<file path="config.mk">
export PLATFORM = ihp-sg13g2
export DESIGN_NAME = boot_loader
export DESIGN_NICKNAME = d
export VERILOG_FILES = /design/src/rtl/boot_loader.sv
export SDC_FILE = /design/constraint.sdc
export NUM_CORES = 1
export LEC_CHECK = 0
export BUFFER_PORTS_ARGS = -buffer_cell sg13g2_buf_2
export CAP_MARGIN = 15
export CORE_ASPECT_RATIO = 0.8
export CORE_MARGIN = 22
export CORE_UTILIZATION = 55
export CTS_BUF_LIST = sg13g2_buf_4 sg13g2_buf_8
export CTS_CLUSTER_SIZE = 8
export DETAILED_ROUTE_END_ITERATION = 8
export PLACE_DENSITY = 0.88
export SYNTH_ARGS = -nofsm -noshare
export SYNTH_HDL_FRONTEND = slang
export SYNTH_SLANG_ARGS = --single-unit
</file>
<file path="constraint.sdc">
create_clock -name CLK100MHZ -period 3 [get_ports CLK100MHZ]
set_input_delay 0.6 -clock CLK100MHZ [delete_from_list [all_inputs] [get_ports CLK100MHZ]]
set_output_delay 0.6 -clock CLK100MHZ [all_outputs]
set_load 0.005 [all_outputs]
</file>
<file path="src/rtl/boot_loader.sv">
// Byte-stream program loader. Accepts a framed image
// (MAGIC, LEN_L, LEN_H, ADDR_L, ADDR_H, data..., CHK) on a valid/ready byte
// port, writes the data bytes into the working memory and releases the
// processor reset only after a frame whose 8-bit additive checksum matches.
module boot_loader #(
    parameter logic [7:0] MAGIC       = 8'hA5,
    parameter int         TIMEOUT_CYC = 1000000,
    parameter int         TO_W        = 20
) (
    input  logic        CLK100MHZ,
    input  logic        rst,
    input  logic        in_valid,
    input  logic [7:0]  in_data,
    output logic        in_ready,
    output logic        mem_we,
    output logic [15:0] mem_addr,
    output logic [7:0]  mem_wdata,
    output logic        cpu_rst,
    output logic        load_done,
    output logic        load_err
);

    typedef enum logic [3:0] {
        IDLE   = 4'd0,
        S_LENL = 4'd1,
        S_LENH = 4'd2,
        S_ADRL = 4'd3,
        S_ADRH = 4'd4,
        S_DATA = 4'd5,
        S_CHK  = 4'd6,
        DONE   = 4'd7,
        ERR    = 4'd8
    } state_t;

    localparam logic [TO_W-1:0] TO_LAST = TO_W'(TIMEOUT_CYC - 1);

    // Running modulo-256 checksum step.
    function automatic logic [7:0] sum8_add(input logic [7:0] acc, input logic [7:0] b);
        return acc + b;
    endfunction

    state_t          state_r, state_nxt_s;
    logic [15:0]     len_r;
    logic [15:0]     addr_r;
    logic [7:0]      sum_r;
    logic [TO_W-1:0] to_cnt_r;
    logic            mem_we_r;
    logic [15:0]     mem_addr_r;
    logic [7:0]      mem_wdata_r;
    logic            cpu_rst_r, load_done_r, load_err_r;
    logic            cpu_rst_s, load_done_s, load_err_s;
    logic            in_frame_s;
    logic            to_hit_s;
    logic            enter_lenl_s;

    // The loader never stalls the source; in_valid alone qualifies a byte.
    assign in_ready  = 1'b1;
    assign mem_we    = mem_we_r;
    assign mem_addr  = mem_addr_r;
    assign mem_wdata = mem_wdata_r;
    assign cpu_rst   = cpu_rst_r;
    assign load_done = load_done_r;
    assign load_err  = load_err_r;

    assign in_frame_s   = (state_r == S_LENL) || (state_r == S_LENH) || (state_r == S_ADRL) ||
                          (state_r == S_ADRH) || (state_r == S_DATA) || (state_r == S_CHK);
    assign to_hit_s     = in_frame_s && !in_valid && (to_cnt_r == TO_LAST);
    assign enter_lenl_s = (state_nxt_s == S_LENL) && (state_r != S_LENL);

    // State register.
    always_ff @(posedge CLK100MHZ or posedge rst) begin
        if (rst) begin
            state_r <= IDLE;
        end else begin
            state_r <= state_nxt_s;
        end
    end

    // Next-state decode: a timeout overrides everything, otherwise advance on accepted bytes.
    always_comb begin
        state_nxt_s = state_r;
        if (to_hit_s) begin
            state_nxt_s = ERR;
        end else if (in_valid) begin
            case (state_r)
                IDLE, DONE, ERR: begin
                    if (in_data == MAGIC) begin
                        state_nxt_s = S_LENL;
                    end else begin
                        state_nxt_s = state_r;
                    end
                end
                S_LENL: state_nxt_s = S_LENH;
                S_LENH: state_nxt_s = S_ADRL;
                S_ADRL: state_nxt_s = S_ADRH;
                S_ADRH: begin
                    if (len_r == 16'd0) begin
                        state_nxt_s = S_CHK;
                    end else begin
                        state_nxt_s = S_DATA;
                    end
                end
                S_DATA: begin
                    if (len_r == 16'd1) begin
                        state_nxt_s = S_CHK;
                    end else begin
                        state_nxt_s = S_DATA;
                    end
                end
                S_CHK: begin
                    if (in_data == sum_r) begin
                        state_nxt_s = DONE;
                    end else begin
                        state_nxt_s = ERR;
                    end
                end
                default: state_nxt_s = IDLE;
            endcase
        end else begin
            state_nxt_s = state_r;
        end
    end

    // Status decode from the state being entered; registered below so it lands one cycle after the deciding byte.
    always_comb begin
        cpu_rst_s   = (state_nxt_s != DONE);
        load_done_s = (state_nxt_s == DONE);
        load_err_s  = (state_nxt_s == ERR);
    end

    // Status registers.
    always_ff @(posedge CLK100MHZ or posedge rst) begin
        if (rst) begin
            cpu_rst_r   <= 1'b1;
            load_done_r <= 1'b0;
            load_err_r  <= 1'b0;
        end else begin
            cpu_rst_r   <= cpu_rst_s;
            load_done_r <= load_done_s;
            load_err_r  <= load_err_s;
        end
    end

    // Inter-byte idle counter, active only while a frame is in progress.
    always_ff @(posedge CLK100MHZ or posedge rst) begin
        if (rst) begin
            to_cnt_r <= '0;
        end else if (!in_frame_s || in_valid || to_hit_s) begin
            to_cnt_r <= '0;
        end else begin
            to_cnt_r <= to_cnt_r + TO_W'(1);
        end
    end

    // Frame header capture, address/length stepping and checksum accumulation.
    always_ff @(posedge CLK100MHZ or posedge rst) begin
        if (rst) begin
            len_r  <= 16'h0000;
            addr_r <= 16'h0000;
            sum_r  <= 8'h00;
        end else begin
            if (enter_lenl_s) begin
                sum_r <= 8'h00;
            end else if (in_valid && (state_r == S_DATA)) begin
                sum_r <= sum8_add(sum_r, in_data);
            end
            if (in_valid) begin
                case (state_r)
                    S_LENL: len_r[7:0]   <= in_data;
                    S_LENH: len_r[15:8]  <= in_data;
                    S_ADRL: addr_r[7:0]  <= in_data;
                    S_ADRH: addr_r[15:8] <= in_data;
                    S_DATA: begin
                        addr_r <= addr_r + 16'd1;
                        len_r  <= len_r - 16'd1;
                    end
                    default: begin
                        len_r  <= len_r;
                        addr_r <= addr_r;
                    end
                endcase
            end
        end
    end

    // Memory write port: one strobe per accepted data byte, address/data held between writes.
    always_ff @(posedge CLK100MHZ or posedge rst) begin
        if (rst) begin
            mem_we_r    <= 1'b0;
            mem_addr_r  <= 16'h0000;
            mem_wdata_r <= 8'h00;
        end else if (in_valid && (state_r == S_DATA)) begin
            mem_we_r    <= 1'b1;
            mem_addr_r  <= addr_r;
            mem_wdata_r <= in_data;
        end else begin
            mem_we_r    <= 1'b0;
        end
    end

endmodule
</file>
<file path="ihp-sg13g2_excerpts/config.mk">
# From ihp-sg13g2/config.mk (excerpt)
# A value set with ?= is a default, which the design's own settings replace.
export DONT_USE_CELLS += \
sg13g2_lgcp_1 \
sg13g2_sighold \
sg13g2_slgcp_1 \
sg13g2_dfrbp_2
export MIN_ROUTING_LAYER    ?= Metal2
export MAX_ROUTING_LAYER    ?= Metal5
</file>
<file path="ihp-sg13g2_excerpts/tech.lef">
# From ihp-sg13g2/lef/sg13g2_tech.lef (excerpt)
LAYER Metal1
  TYPE ROUTING ;
  DIRECTION HORIZONTAL ;
  PITCH 0.42 ;
  WIDTH 0.16 ;
END Metal1
LAYER Metal2
  TYPE ROUTING ;
  DIRECTION VERTICAL ;
  PITCH 0.48 ;
  WIDTH 0.20 ;
END Metal2
LAYER Metal3
  TYPE ROUTING ;
  DIRECTION HORIZONTAL ;
  PITCH 0.42 ;
  WIDTH 0.20 ;
END Metal3
LAYER Metal4
  TYPE ROUTING ;
  DIRECTION VERTICAL ;
  PITCH 0.48 ;
  WIDTH 0.20 ;
END Metal4
LAYER Metal5
  TYPE ROUTING ;
  DIRECTION HORIZONTAL ;
  PITCH 0.42 ;
  WIDTH 0.20 ;
END Metal5
# From ihp-sg13g2/lef/sg13g2_stdcell.lef (excerpt)
SITE CoreSite
  CLASS CORE ;
  SIZE 0.48 BY 3.78 ;
END CoreSite
</file>
<file path="ihp-sg13g2_excerpts/setRC.tcl">
# From ihp-sg13g2/setRC.tcl (excerpt)
# kohm/um and pF/um, for estimates until the routed wires are extracted.
set_layer_rc -layer Metal2 -resistance 2.53519E-03 -capacitance 1.69121E-04
set_layer_rc -layer Metal3 -resistance 1.54329E-03 -capacitance 1.82832E-04
set_layer_rc -layer Metal4 -resistance 6.31424E-04 -capacitance 1.66454E-04
set_layer_rc -layer Metal5 -resistance 6.84051E-04 -capacitance 8.57431E-05
set_wire_rc -signal -resistance 2.07259E-03 -capacitance 1.73072E-04
set_wire_rc -clock -resistance 2.48603E-03 -capacitance 1.44812E-04
</file>
<file path="ihp-sg13g2_excerpts/cells.lib">
/* Parts of the Liberty data used for synthesis and timing (excerpt, values as in the source). It
   holds, for a selection of cell families, the type with the most total area after synthesis of the
   first run. It also covers part of the worst setup path after layout of the first run. Delay
   tables are given for some arcs of that path, cut to the rows and columns near its slews and
   loads. Of an arc's conditions, only those that set its delay on the path are kept. Other cells,
   attributes and tables are omitted. */
/* ihp-sg13g2/lib/sg13g2_stdcell_typ_1p20V_25C.lib */
library (sg13g2_stdcell_typ_1p20V_25C) {
  delay_model : table_lookup;
  capacitive_load_unit (1,pf);
  leakage_power_unit : "1pW";
  time_unit : "1ns";
  voltage_unit : "1V";
  nom_temperature : 25;
  nom_voltage : 1.2;
  operating_conditions (sg13g2_stdcell_typ_1p20V_25C) {
    process : 1;
    temperature : 25;
    voltage : 1.2;
  }
  lu_table_template (TIMING_DELAY_7x7ds1) {
    variable_1 : input_net_transition;
    variable_2 : total_output_net_capacitance;
  }
  cell (sg13g2_buf_2) {
    area : 9.072;
    pin (X) {
      direction : "output";
      function : "A";
      timing () {
        related_pin : "A";
        timing_sense : positive_unate;
        timing_type : combinational;
        cell_rise (TIMING_DELAY_7x7ds1) {
          index_1 ("0.0186, 0.0966");
          index_2 ("0.001, 0.0468, 0.078");
          values ( \
            "0.0560683, 0.126202, 0.169967", \
            "0.0935084, 0.164723, 0.20844" \
          );
        }
      }
    }
    pin (A) {
      direction : "input";
      capacitance : 0.00261926;
    }
  }
  cell (sg13g2_dfrbpq_1) {
    area : 48.9888;
    cell_leakage_power : 510.516;
    pin (Q) {
      direction : "output";
      function : "IQ";
    }
    pin (CLK) {
      direction : "input";
      capacitance : 0.00276968;
    }
    pin (D) {
      direction : "input";
      capacitance : 0.00141962;
    }
    pin (RESET_B) {
      direction : "input";
      capacitance : 0.00508666;
    }
    ff (IQ,IQN) {
      clear : "RESET_B'";
      clocked_on : "CLK";
      next_state : "D";
    }
  }
  cell (sg13g2_inv_2) {
    area : 7.2576;
    pin (Y) {
      direction : "output";
      function : "!(A)";
      timing () {
        related_pin : "A";
        timing_sense : negative_unate;
        timing_type : combinational;
        cell_fall (TIMING_DELAY_7x7ds1) {
          index_1 ("0.0186, 0.0966, 0.174, 0.3294");
          index_2 ("0.001, 0.0468, 0.078");
          values ( \
            "0.0173028, 0.0716669, 0.106156", \
            "0.0342181, 0.117249, 0.15504", \
            "0.0429622, 0.15119, 0.195612", \
            "0.0539328, 0.201876, 0.259013" \
          );
        }
      }
    }
    pin (A) {
      direction : "input";
      capacitance : 0.00567488;
    }
  }
  cell (sg13g2_mux2_1) {
    area : 18.144;
    cell_leakage_power : 246.339;
    pin (X) {
      direction : "output";
      function : "(!S*A0)+(S*A1)";
      timing () {
        related_pin : "A1";
        timing_sense : positive_unate;
        timing_type : combinational;
        cell_fall (TIMING_DELAY_7x7ds1) {
          index_1 ("0.0186, 0.0966");
          index_2 ("0.001, 0.0234");
          values ( \
            "0.0969935, 0.171768", \
            "0.128675, 0.204437" \
          );
        }
      }
    }
    pin (A0) {
      direction : "input";
      capacitance : 0.00278055;
    }
    pin (A1) {
      direction : "input";
      capacitance : 0.00288461;
    }
    pin (S) {
      direction : "input";
      capacitance : 0.00505031;
    }
  }
  cell (sg13g2_nand2_1) {
    area : 7.2576;
    pin (Y) {
      direction : "output";
      function : "!(A*B)";
      timing () {
        related_pin : "B";
        timing_sense : negative_unate;
        timing_type : combinational;
        cell_fall (TIMING_DELAY_7x7ds1) {
          index_1 ("0.0186, 0.0966, 0.174, 0.3294, 0.6408, 1.263");
          index_2 ("0.001, 0.0234, 0.039, 0.0648, 0.108");
          values ( \
            "0.0350609, 0.128175, 0.191859, 0.297118, 0.473446", \
            "0.0596944, 0.16506, 0.229528, 0.335047, 0.5114", \
            "0.0739712, 0.196359, 0.264002, 0.370969, 0.547623", \
            "0.0923331, 0.247586, 0.323694, 0.43819, 0.618674", \
            "0.116725, 0.327295, 0.421046, 0.55329, 0.750662", \
            "0.151386, 0.445147, 0.56843, 0.735453, 0.970356" \
          );
        }
      }
    }
    pin (A) {
      direction : "input";
      capacitance : 0.00288593;
    }
    pin (B) {
      direction : "input";
      capacitance : 0.00297812;
    }
  }
  cell (sg13g2_nor3_1) {
    area : 9.072;
    pin (Y) {
      direction : "output";
      function : "!(A+B+C)";
      timing () {
        related_pin : "B";
        timing_sense : negative_unate;
        timing_type : combinational;
        cell_rise (TIMING_DELAY_7x7ds1) {
          index_1 ("0.0186, 0.0966, 0.174");
          index_2 ("0.0234, 0.039, 0.0648");
          values ( \
            "0.270165, 0.406929, 0.632144", \
            "0.298894, 0.436026, 0.66196", \
            "0.325133, 0.462346, 0.688677" \
          );
        }
      }
    }
    pin (A) {
      direction : "input";
      capacitance : 0.00301098;
    }
    pin (B) {
      direction : "input";
      capacitance : 0.00302226;
    }
    pin (C) {
      direction : "input";
      capacitance : 0.00289876;
    }
  }
  cell (sg13g2_o21ai_1) {
    area : 9.072;
    cell_leakage_power : 126.64;
    pin (Y) {
      direction : "output";
      function : "!((A1+A2)*B1)";
    }
    pin (A1) {
      direction : "input";
      capacitance : 0.00337155;
    }
    pin (A2) {
      direction : "input";
      capacitance : 0.0033406;
    }
    pin (B1) {
      direction : "input";
      capacitance : 0.00320963;
    }
  }
  cell (sg13g2_xor2_1) {
    area : 14.5152;
    pin (X) {
      direction : "output";
      function : "(A^B)";
      timing () {
        related_pin : "B";
        timing_sense : positive_unate;
        timing_type : combinational;
        when : "!A";
        cell_fall (TIMING_DELAY_7x7ds1) {
          index_1 ("0.0186, 0.0966");
          index_2 ("0.001, 0.0234");
          values ( \
            "0.0809645, 0.141876", \
            "0.112178, 0.174534" \
          );
        }
      }
    }
    pin (A) {
      direction : "input";
      capacitance : 0.00574527;
    }
    pin (B) {
      direction : "input";
      capacitance : 0.00513561;
    }
  }
}
</file>
Word level (Yosys, flattened, before mapping)
Cells that the tools add are included.
{"block": "classes", "addsub": 4, "multipliers": 0, "div_mod_pow": 0, "n_lt_le_gt_ge": 0, "n_eq_ne": 17, "n_shift": 0, "muxes": 15, "bitwise_logic": 0, "reduce_logical": 25}
{"operator": "$pmux W8 S2", "count": 4}
{"operator": "$pmux W4 S7", "count": 1}
{"operator": "$add A20 B1 Y20 const B", "count": 1}
{"operator": "$eq A20 B20 Y1 const B", "count": 1}
{"operator": "$eq A4 B3 Y1 const B", "count": 5}
{"operator": "$mux W20", "count": 1}
{"operator": "$add A16 B1 Y16 const B", "count": 1}
{"operator": "$eq A16 B1 Y1 const B", "count": 1}
{"operator": "$logic_not A16 Y1", "count": 1}
{"operator": "$mux W4", "count": 4}
{"operator": "$mux W8", "count": 2}
{"operator": "$sub A16 B1 Y16 const B", "count": 1}
{"operator": "$reduce_bool A2 Y1", "count": 5}
{"operator": "$add A8 B8 Y8", "count": 1}
{"operator": "$eq A4 B1 Y1 const B", "count": 2}
{"operator": "$eq A4 B2 Y1 const B", "count": 2}
{"operator": "$eq A4 B4 Y1 const B", "count": 2}
{"operator": "$eq A8 B8 Y1", "count": 1}
{"operator": "$eq A8 B8 Y1 const B", "count": 1}
{"operator": "$reduce_and A2 Y1", "count": 4}
{"operator": "$logic_or A1 B1 Y1", "count": 7}
{"operator": "$logic_and A1 B1 Y1", "count": 4}
{"operator": "$logic_not A4 Y1", "count": 1}
{"operator": "$mux W2", "count": 2}
{"operator": "5 further kinds", "count": 6}
{"block": "totals", "regBits": 92, "latch_bits": 0, "ram_bits": 0, "rom_bits": 0, "inputBits": 11, "output_inout_bits": 29, "n_memories": 0}

Logic depth before layout (Yosys ltp)
Gate-level depths: netlist of the first run.
{"block": "logic_depth", "depth_word": 12, "depth_mapped": 11}

Worst setup path after synthesis of the first run
OpenSTA, ideal clock, no wires.
{"block": "synth_path", "kind": "input to register", "startpoint": "input port in_data[4]", "endpoint": "register sum_r[0]", "setup_time_ns": 0.127, "t_arrival_ns": 1.700, "required_ns": 2.873, "path_slack_ns": 1.173, "path_stages": 9, "n_path_buf": 1, "cell_sequence": "buf_4 > nor2_1 > nand4_1 > a21o_1 > a221oi_1 > o21ai_1 > a21o_1 > nor3_2 > nor2_1"}
{"block": "synth_via", "elab_chain_cells": 8, "word_cells_on_any_way": 11}
{"item": "from (decl)", "line_no": "13", "rtl": "input logic [7:0] in_data,"}
{"item": "$eq A8 B8 Y1, on equally long branches", "line_no": "111, 87"}
{"item": "$mux W4, on equally long branches", "line_no": "111, 87"}
{"item": "$pmux W4 S7 (*)", "line_no": "85", "rtl": "case (state_r)"}
{"item": "$mux W4 (*)", "line_no": "84", "rtl": "end else if (in_valid) begin"}
{"item": "$mux W4 (*)", "line_no": "82", "rtl": "if (to_hit_s) begin"}
{"item": "$eq A4 B1 Y1 (*)", "line_no": "68", "rtl": "assign enter_lenl_s = (state_nxt_s == S_LENL) && (state_r != S_LENL);"}
{"item": "$logic_and A1 B1 Y1 (*)", "line_no": "68"}
{"item": "$mux W8 or $reduce_bool A2 Y1 (tied branches)"}
{"item": "to (signal assigned)", "line_no": "165", "rtl": "sum_r <= sum8_add(sum_r, in_data);"}
{"item": "to (decl)", "line_no": "45", "rtl": "logic [7:0] sum_r;"}
Every way passes the cells marked *; elsewhere a longest branch is shown, timed or not.
A chain may end at the register's enable or synchronous reset.

Worst setup path in the final report of the first run
{"block": "layout_path", "startpoint": "input port in_valid", "endpoint": "register sum_r[7]"}
{"block": "layout_via", "elab_chain_cells": 7, "word_cells_on_any_way": 10}
{"item": "from (decl)", "line_no": "12", "rtl": "input logic in_valid,"}
{"item": "$logic_not A1 Y1", "line_no": "67", "rtl": "assign to_hit_s = in_frame_s && !in_valid && (to_cnt_r == TO_LAST);"}
{"item": "$logic_and A1 B1 Y1 (2 in series)", "line_no": "67"}
{"item": "$mux W4", "line_no": "82"}
{"item": "$eq A4 B1 Y1", "line_no": "68"}
{"item": "$logic_and A1 B1 Y1", "line_no": "68"}
{"item": "$mux W8 or $reduce_bool A2 Y1 (tied branches)"}
Parallel ways exist; a longest one is shown, timed or not.

Cells and area after synthesis of the first run, for the excerpt's cell types
{"lib_cell": "dfrbpq_1", "count": 92, "total_area_um2": 4507.0}
{"lib_cell": "o21ai_1", "count": 61, "total_area_um2": 553.4}
{"lib_cell": "mux2_1", "count": 22, "total_area_um2": 399.2}
{"lib_cell": "nand2_1", "count": 52, "total_area_um2": 377.4}
{"lib_cell": "xor2_1", "count": 26, "total_area_um2": 377.4}
{"lib_cell": "nor3_1", "count": 15, "total_area_um2": 136.1}
{"lib_cell": "buf_2", "count": 7, "total_area_um2": 63.5}
{"lib_cell": "inv_2", "count": 1, "total_area_um2": 7.3}
{"lib_cell": "other types (30)", "count": 310, "total_area_um2": 3082.1}
{"lib_cell": "total", "count": 586, "total_area_um2": 9503.3}

Worst setup path after layout of the first run, arc by arc
Loads are pin plus wire capacitance. Wire resistance can move a delay away from a plain table lookup.
{"block": "layout_path_start", "kind": "input to register", "port_arrival_ns": 0.6000}
{"lib_cell": "buf_2", "arc": "A to X", "edge_in_out": "rise to rise", "input_wire_delay_ns": 0.0002, "input_transition_ns": 0.0003, "load_pF": 0.0437, "cell_delay_ns": 0.1122}
{"lib_cell": "inv_2", "arc": "A to Y", "edge_in_out": "rise to fall", "input_wire_delay_ns": 0.0004, "input_transition_ns": 0.0972, "load_pF": 0.0316, "cell_delay_ns": 0.0895}
{"lib_cell": "nor3_1", "arc": "B to Y", "edge_in_out": "fall to rise", "input_wire_delay_ns": 0.0003, "input_transition_ns": 0.0707, "load_pF": 0.0374, "cell_delay_ns": 0.4118}
{"lib_cell": "nand2_1", "arc": "B to Y", "edge_in_out": "rise to fall", "input_wire_delay_ns": 0.0005, "input_transition_ns": 0.4913, "load_pF": 0.0510, "cell_delay_ns": 0.4308}
{"lib_cell": "inv_1", "arc": "A to Y", "edge_in_out": "fall to rise", "input_wire_delay_ns": 0.0014, "input_transition_ns": 0.3453, "load_pF": 0.0120, "cell_delay_ns": 0.1378}
{"lib_cell": "buf_1", "arc": "A to X", "edge_in_out": "rise to rise", "input_wire_delay_ns": 0.0001, "input_transition_ns": 0.1148, "load_pF": 0.0329, "cell_delay_ns": 0.1805}
{"lib_cell": "nand2_1", "arc": "B to Y", "edge_in_out": "rise to fall", "input_wire_delay_ns": 0.0005, "input_transition_ns": 0.1398, "load_pF": 0.0093, "cell_delay_ns": 0.1101}
{"lib_cell": "mux2_1", "arc": "A1 to X", "edge_in_out": "fall to fall", "input_wire_delay_ns": 0.0001, "input_transition_ns": 0.0749, "load_pF": 0.0072, "cell_delay_ns": 0.1409}
{"lib_cell": "xor2_1", "arc": "B to X", "edge_in_out": "fall to fall", "input_wire_delay_ns": 0.0001, "input_transition_ns": 0.0465, "load_pF": 0.0041, "cell_delay_ns": 0.1007}
{"lib_cell": "nor2_1", "arc": "B to Y", "edge_in_out": "fall to rise", "input_wire_delay_ns": 0.0000, "input_transition_ns": 0.0488, "load_pF": 0.0034, "cell_delay_ns": 0.0587}
{"block": "layout_capture", "t_arrival_ns": 2.3765, "required_ns": 3.1076, "path_slack_ns": 0.7310}

==> results.txt, run 1 <==
Hold buffers post-CTS - 0
Max-slew violation count - 0
Initial core utilization - 57.1%
Outcome - complete, but fails checks
DRT Metal2 WL - 8370 um
Detailed Route Iter0 Violations - 294
Ant diodes - 0
Row count - 30
Well-Tap Cells - 0
Max-cap check violation count - 0
CP required - 3110 ps
Endpoints failing hold - 0
Largest fanout on the critical path - 8
Synth Register Bits - 92
Crit-path cells - buf_2 -> inv_2 -> nor3_1 -> nand2_1 -> inv_1 -> buf_1 -> nand2_1 -> mux2_1 -> xor2_1 -> nor2_1
Hold worst-path end - addr_r[13]
CP arrival - 2380 ps
Peak Freq - 0.441 GHz
Reg area - 0.00451 mm2
Leakage - 0.479 uW
Metal4 routed WL - 959 um
DRC violations left - 0
CP most frequent cell - nand2_1
Util after Layout - 60.0%
CTS H-tree depth - 4
Worst hold stages - 2
Cell family with most CP delay - simple AND/OR/NAND/NOR gates
Root Driver - buf_8
Port bufs - 38
R2R cell count - 9
Synthesized cell area - 0.00950 mm2
Die footprint - 0.0309 mm2
Gr ovfl total - 0
# fillers - 823
Post-route minimum period - 2270 ps
CTS Buf Count - 17
Crit share post-route - 75.6%
Initial antenna violation count - 0
Routed vias/inst - 6.87
Layout Area Growth over Synthesis - 5.23%
Failing checks - max-fanout violations
Post-synth top area cell - dfrbpq_1
Clk sink count - 92
Yosys warning total - 1
Core area - 0.0167 mm2
CP Launch Type - input pin
CTS Buffer Depth - 2
RD Place Congestion - 0.480
Setup CP Type - in2reg
Fin nets - 649
All-layer global routing usage - 7.45%
Num ports - 40
Max-fanout violation count - 1
Drt wl/cell - 26.3 um
DP Wirelength - 12700 um
Largest net degree at the start of global routing - 17
Post-synth top area share - 47.4%
Via count - 4397
Final setup violation count - 0
Die Wd - 191 um
Worst rel slew slack - 76.7%
Multi-input logic area - 0.00423 mm2
First-pass GRT wire length - 27300 um
Drt first pass iters - 4
Area contributors post-synth - dfrbpq_1, o21ai_1, mux2_1
Hold_sp - addr_r[13]
RR Startpoint - state_r[3]
Final ANT Viol Nets - 0
Worst ir drop on vdd - 3.30 mV
Worst slew pin tran - 583 ps
Worst Setup End Kind - register
Share of layout cells above drive strength 1 - 10.0%
Mapped Cells - 586
Worst path slowest cell - nand2_1
Power per cell area - 454 mW/mm2
Syn Nets - 597
Reg2Reg Setup Slack - 790 ps
CTS tree - done
Vias in the first global route - 4294
Hold crit path type - reg2reg
Synth unique cells - 38
RSZ-0062 raised after global routing - no
Setup TNS - 0 ps
Post-CTS setup buffer count - 0
Clk Latency, worst-skew pair - 230 ps
Worst Skew - 6.86 ps
Reg clk slew, reported paths - 30 ps
Min Hold Slack - 302 ps
Sequential share of the synthesized area - 47.4%
Critical path's largest stage delay - 430 ps
Drt total wl - 16900 um
FF-to-FF End - sum_r[7]
Gates resized, CTS repair - 0
Avg Cell Area, Syn - 16.2 um2
Number of buffers and inverters on the critical path - 4
Die height - 162 um
Metal3 Wirelength - 7450 um
flip-flops by register name, summed over array words and instances (netlist names):
name,cells
mem_addr,16
len_r,16
to_cnt_r,20
sum_r,8
state_r,4
mem_we,1
cpu_rst,1
load_err,1
addr_r,16
mem_wdata,8
load_done,1
tightest hold or removal path, stage by stage (launching register included):
cell	delay (ps)
dfrbpq_1	190
inv_1	40
a22oi_1	40
power by group:
part / switching [uW] / internal (uW)
clock: 307 / 417
sequential: 258 / 2290
combinational: 715 / 553
total: 1280 / 3260
worst max path at each step:
stage	slack (ps)	from	cells past startpoint	endpoint
after floorplan	600	rst	1	addr_r[0]
after global placement	710	in_valid	10	sum_r[7]
after detailed placement	550	in_valid	10	sum_r[7]
after CTS	770	in_valid	10	sum_r[7]
after global routing	540	in_valid	10	sum_r[7]
final	730	in_valid	10	sum_r[7]
per-stage QoR:
stage                     setup WS [ps]  instances  area, um2  power, uW
after detailed placement            553        619       9580       3820
after floorplan                     604        586       9500       3470
after CTS                           769        640      10000       4550
after global routing                545        640      10000       4770
final                               731        640      10000       4540
after global placement              709        619       9580       3740
cell usage in the layout (no fill, tap or decap), types with 2 or more instances in the layout:
cell	synthesis	routed
buf_1	21	41
a21oi_1	42	42
nor3_1	15	15
a21o_1	11	11
or2_2	2	2
nand3b_1	2	2
dfrbpq_1	92	92
xor2_1	26	26
or2_1	9	9
and3_1	7	7
inv_1	32	36
and4_1	10	10
nand4_1	3	3
xnor2_1	16	16
nor4_1	7	7
a22oi_1	14	14
o21ai_1	61	61
nor2b_1	7	7
a221oi_1	7	7
nand2b_1	9	9
buf_2	7	39
buf_8	6	17
nand3_1	20	20
nor2_1	54	54
and2_1	10	10
mux2_1	22	22
nand2_1	52	52
layout make-up:
cell class	instances	share of cell area, %
flip-flops and latches	92	45.1
clock buffers	17	4.01
repair buffers	80	6.51
multi-input cells	413	42.3
tie cells	1	0.0726
inverters	33	1.81
clock inverters	4	0.218
cells in the mapped netlist, drive strengths merged:
cell and instances:
dfrbpq 92, o21ai 61, and3 8, nor2 54
nor2b 8, a221oi 7, and4 10, and2 11
a22oi 14, xnor2 16, xor2 26, inv 33
tiehi 1, nor4 7, nand2 52, nand2b 9
or2 11, nand3b 2, nand4 3, mux2 23
nor3 16, buf 47, or4 1, a21oi 42
or3 1, a21o 11, nand3 20
cell families after synthesis:
family | after synthesis | synth area share [%]
and+or+nand+nor | 213 | 19.7
AOI/OAI and AO/OA | 135 | 14.0
DFF | 92 | 47.4
buffers and inverters | 80 | 7.98
xor gates and xnor gates | 42 | 6.42
muxes | 23 | 4.41
other | 1 | 0.0764
per-layer routing:
| metal | up-vias | share of wire (%) | global-route usage, % |
|---|---|---|---|
| Metal5 | - | 0.44 | 0 |
| Metal4 | 9 | 5.7 | 0.247 |
| Metal3 | 179 | 44 | 11.7 |
| Metal2 | 2034 | 50 | 18.7 |
| Metal1 | 2175 | - | - |
No activity file was read; power rests on OpenSTA's default activity.
==> run 2, diff against run 1 <==
Settings changed: ABC_AREA from default to 1.
Clock period 3 ns to 2.2 ns, I/O delays scaled along.
==> run 2 against run 1 <==
Compared with the run above:
- the flow still finishes with violations (max-fanout violations)
- critical path type is now reg2reg
- total power up 30%
- count of clock-buffer cells in the layout is the same
- combinational power increased by 25%
- largest cell class unchanged
- highest routed layer is now Metal4
- flip-flop and latch count stayed put
- non-clock buffer count decreased by 1
- largest power group unchanged
- cell area shrank 4.4%
- area after synthesis decreased by 9.2%
- sequential share of layout area up 2.1 points
- worst hold slack worse by 18 ps
- wire length down 3.9%
- critical path depth increased by 1
- global-route usage increased by 0.25 points
==> results.txt, run 2 <==
Ant diodes - 0 (unchanged)
Setup CP Type - reg2reg
Gates resized, CTS repair - 0 (unchanged)
Sw power - 1640 uW (+28%)
Core area - 0.0153 mm2 (-8.1%)
Detailed Route Iter0 Violations - 268 (-8.8%)
Reg with most FFs - to_cnt_r
Combinational group share of total power - 27.0% (-0.9 points)
Port bufs - 38 (unchanged)
Outcome - complete, but fails checks
CP required - 2310 ps (-800 ps)
Worst path slowest cell - nand3_1
CTS Buffer Depth - 2 (unchanged)
DRT Metal2 WL - 8290 um (-1.0%)
Crit-path cells - nand2_2 -> nor3_2 -> nand4_1 -> nor3_2 -> nand3_1 -> nor3_2 -> nand3_1 -> nor3_2 -> nand2_2 -> nand2b_2 -> nor2b_2
Reg clk slew, reported paths - 30 ps (about the same)
Peak Freq - 0.524 GHz
CP Launch Type - register
Clk Latency, worst-skew pair - 230 ps (about the same)
DRC violations left - 0 (unchanged)
Final setup violation count - 0 (unchanged)
CTS Buf Count - 17 (unchanged)
Num ports - 40 (unchanged)
Count leader, synth - nor2_1
Clk sink count - 92 (unchanged)
DP Wirelength - 12800 um (+0.64%)
Max-fanout violation count - 1 (unchanged)
Largest net degree at the start of global routing - 17 (unchanged)
Synth Register Bits - 92 (unchanged)
Avg Cell Area, Syn - 14.4 um2 (-11%)
Root Driver - buf_8
Power Total - 5890 uW (+30%)
Sequential share of the synthesized area - 52.2% (+4.8 points)
Flop pwr share - 56.3% (+0.2 points)
Drt wl/cell - 23.7 um (-9.8%)
Hold crit path type - reg2reg
Setup TNS - 0 ps (unchanged)
Worst ir drop on vdd - 5.53 mV (+67%)
Die height - 156 um (-3.4%)
Sw Ratio - 27.8% (-0.37 points)
Metal4 routed WL - 739 um (-23%)
Post-synth top cells - nor2_1, dfrbpq_1, inv_1
Worst slew pin tran - 364 ps (-219 ps)
Initial core utilization - 56.3% (-0.71 points)
Layout Area Growth over Synthesis - 10.9%
Die footprint - 0.0287 mm2 (-6.9%)
Post-CTS setup buffer count - 0 (unchanged)
Cell family with most CP delay - simple AND/OR/NAND/NOR gates
Internal Power - 4250 uW (+30%)
Post-route minimum period - 1910 ps
Commonest non-fill, non-tap cell in the layout - nor2_1
All-layer global routing usage - 7.69% (+0.25 points)
Critical path's largest stage delay - 220 ps (-210 ps)
Failing checks - max-fanout violations
RD Place Congestion - 0.492 (+2.5%)
Drt first pass iters - 5 (+1)
Vias in the first global route - 4233 (-1.4%)
Power per cell area - 615 mW/mm2 (+35%)
Endpoints failing hold - 0 (unchanged)
Max-cap check violation count - 0 (unchanged)
Routed vias/inst - 6.34 (-7.8%)
Largest fanout on the critical path - 4 (-4)
Post-synth top area share - 52.2% (+4.8 points)
First-pass GRT wire length - 25700 um (-5.8%)
Worst Skew - 8.37 ps (+1.50 ps)
Metal3 Wirelength - 7170 um (-3.8%)
Via count - 4322 (-1.7%)
Yosys warning total - 1 (unchanged)
CTS H-tree depth - 4 (unchanged)
Primary FF master, synth - dfrbpq_1
RSZ-0062 raised after global routing - no
Hold buffers post-CTS - 0 (unchanged)
Most frequent cells in the layout - nor2_1, inv_1, dfrbpq_1, nand2_1, a21oi_1
Gr ovfl total - 0 (unchanged)
Share of layout cells above drive strength 1 - 10.4% (+0.41 points)
Initial antenna violation count - 0 (unchanged)
CP most frequent cell - nor3_2
Final ANT Viol Nets - 0 (unchanged)
Leakage - 0.412 uW (-14%)
Crit share post-route - 86.8%
Mapped Cells - 600 (+2.4%)
Post-synth top area cell - dfrbpq_1
Syn Nets - 611 (+2.3%)
Drt total wl - 16200 um (-3.9%)
Number of buffers and inverters on the critical path - 0 (-4)
Max reg flops - 20 (unchanged)
Synthesized cell area - 0.00863 mm2 (-9.2%)
CTS tree - done
Synth unique cells - 26 (-32%)
Worst Setup End Kind - register
Worst rel slew slack - 85.5% (+8.7 points)
CP arrival - 2010 ps (-370 ps)
Row count - 29 (-3.3%)
Well-Tap Cells - 0 (unchanged)
Area contributors post-synth - dfrbpq_1, nor2_1, nand2_1
Die Wd - 184 um (-3.6%)
Fin nets - 691 (+6.5%)
Max-slew violation count - 0 (unchanged)
Clk pwr share - 16.7% (+0.8 points)
[run 2: cell types whose count changed after synthesis, moves of 18 or more]
cell,previous run,this run
nor2_1,54,102
mux2_1,22,0
xor2_1,26,8
o21ai_1,61,35
inv_1,32,89
nand2_1,52,81
[run 2: power by group through the flow]
| stage | logic [uW] | clock network (uW) | registers, uW |
|---|---|---|---|
| after floorplan | 1050 | 0 | 3270 |
| after detailed placement | 1570 | 0 | 3330 |
| after global routing | 1780 | 1050 | 3360 |
| after CTS | 1580 | 999 | 3320 |
| after global placement | 1500 | 0 | 3310 |
| final | 1590 | 981 | 3310 |
[run 2: metrics by stage]
stage | utilization (%) | instances | cell area, um2 | hold slack (ps) | setup WS (ps)
4_1_cts | 62.5 | 682 | 9570 | 287 | 309
5_1_grt | 62.5 | 682 | 9570 | 310 | 132
3_3_place_gp | 59.7 | 661 | 9140 | 269 | 471
2_1_floorplan | - | 600 | 8630 | 259 | 645
3_5_place_dp | 59.7 | 661 | 9140 | 278 | 335
6_report | 62.5 | 682 | 9570 | 284 | 291
[run 2: cell type report]
| class | instances | area [um2] |
|---|---|---|
| multi-input cells | 400 | 3500 |
| clock buffers | 17 | 401 |
| fillers | 775 | 5750 |
| flip-flops and latches | 92 | 4510 |
| repair buffers | 79 | 644 |
| inverters | 89 | 486 |
| tie cells | 1 | 7.26 |
| clock inverters | 4 | 21.8 |
[run 2: logic make-up after synthesis]
kind of cell    synth area share (%)
simple gates                    27.2
compound gates                  12.0
buf+inv                         7.13
flops                           52.2
xor+xnor                        1.35
other cells                   0.0841
[run 2: worst register-to-register path, delay by kind of cell (launching register included)]
kind             cells  stage delay (ps)
AND/OR/NAND/NOR     11             1590
flip-flops           1              200
[run 2: path summary, 6_finish.rpt]
kind	cells past startpoint	from	end	slack, ps
setup / recovery	11	to_cnt_r[0]	to_cnt_r[19]	290
hold / removal	1	to_cnt_r[0]	to_cnt_r[0]	280
setup reg to reg	11	to_cnt_r[0]	to_cnt_r[19]	290
hold reg to reg	1	to_cnt_r[0]	to_cnt_r[0]	280
max in group asynchronous	4	rst	len_r[1]	1150
min in group asynchronous	2	rst	addr_r[12]	480
[run 2: metal layers]
layer,vias up,GRT usage [%],share of wire [%]
Metal1,2187,-,-
Metal2,1974,19.3,51
Metal4,0,0.112,4.6
Metal5,-,0,0
Metal3,161,12.2,44
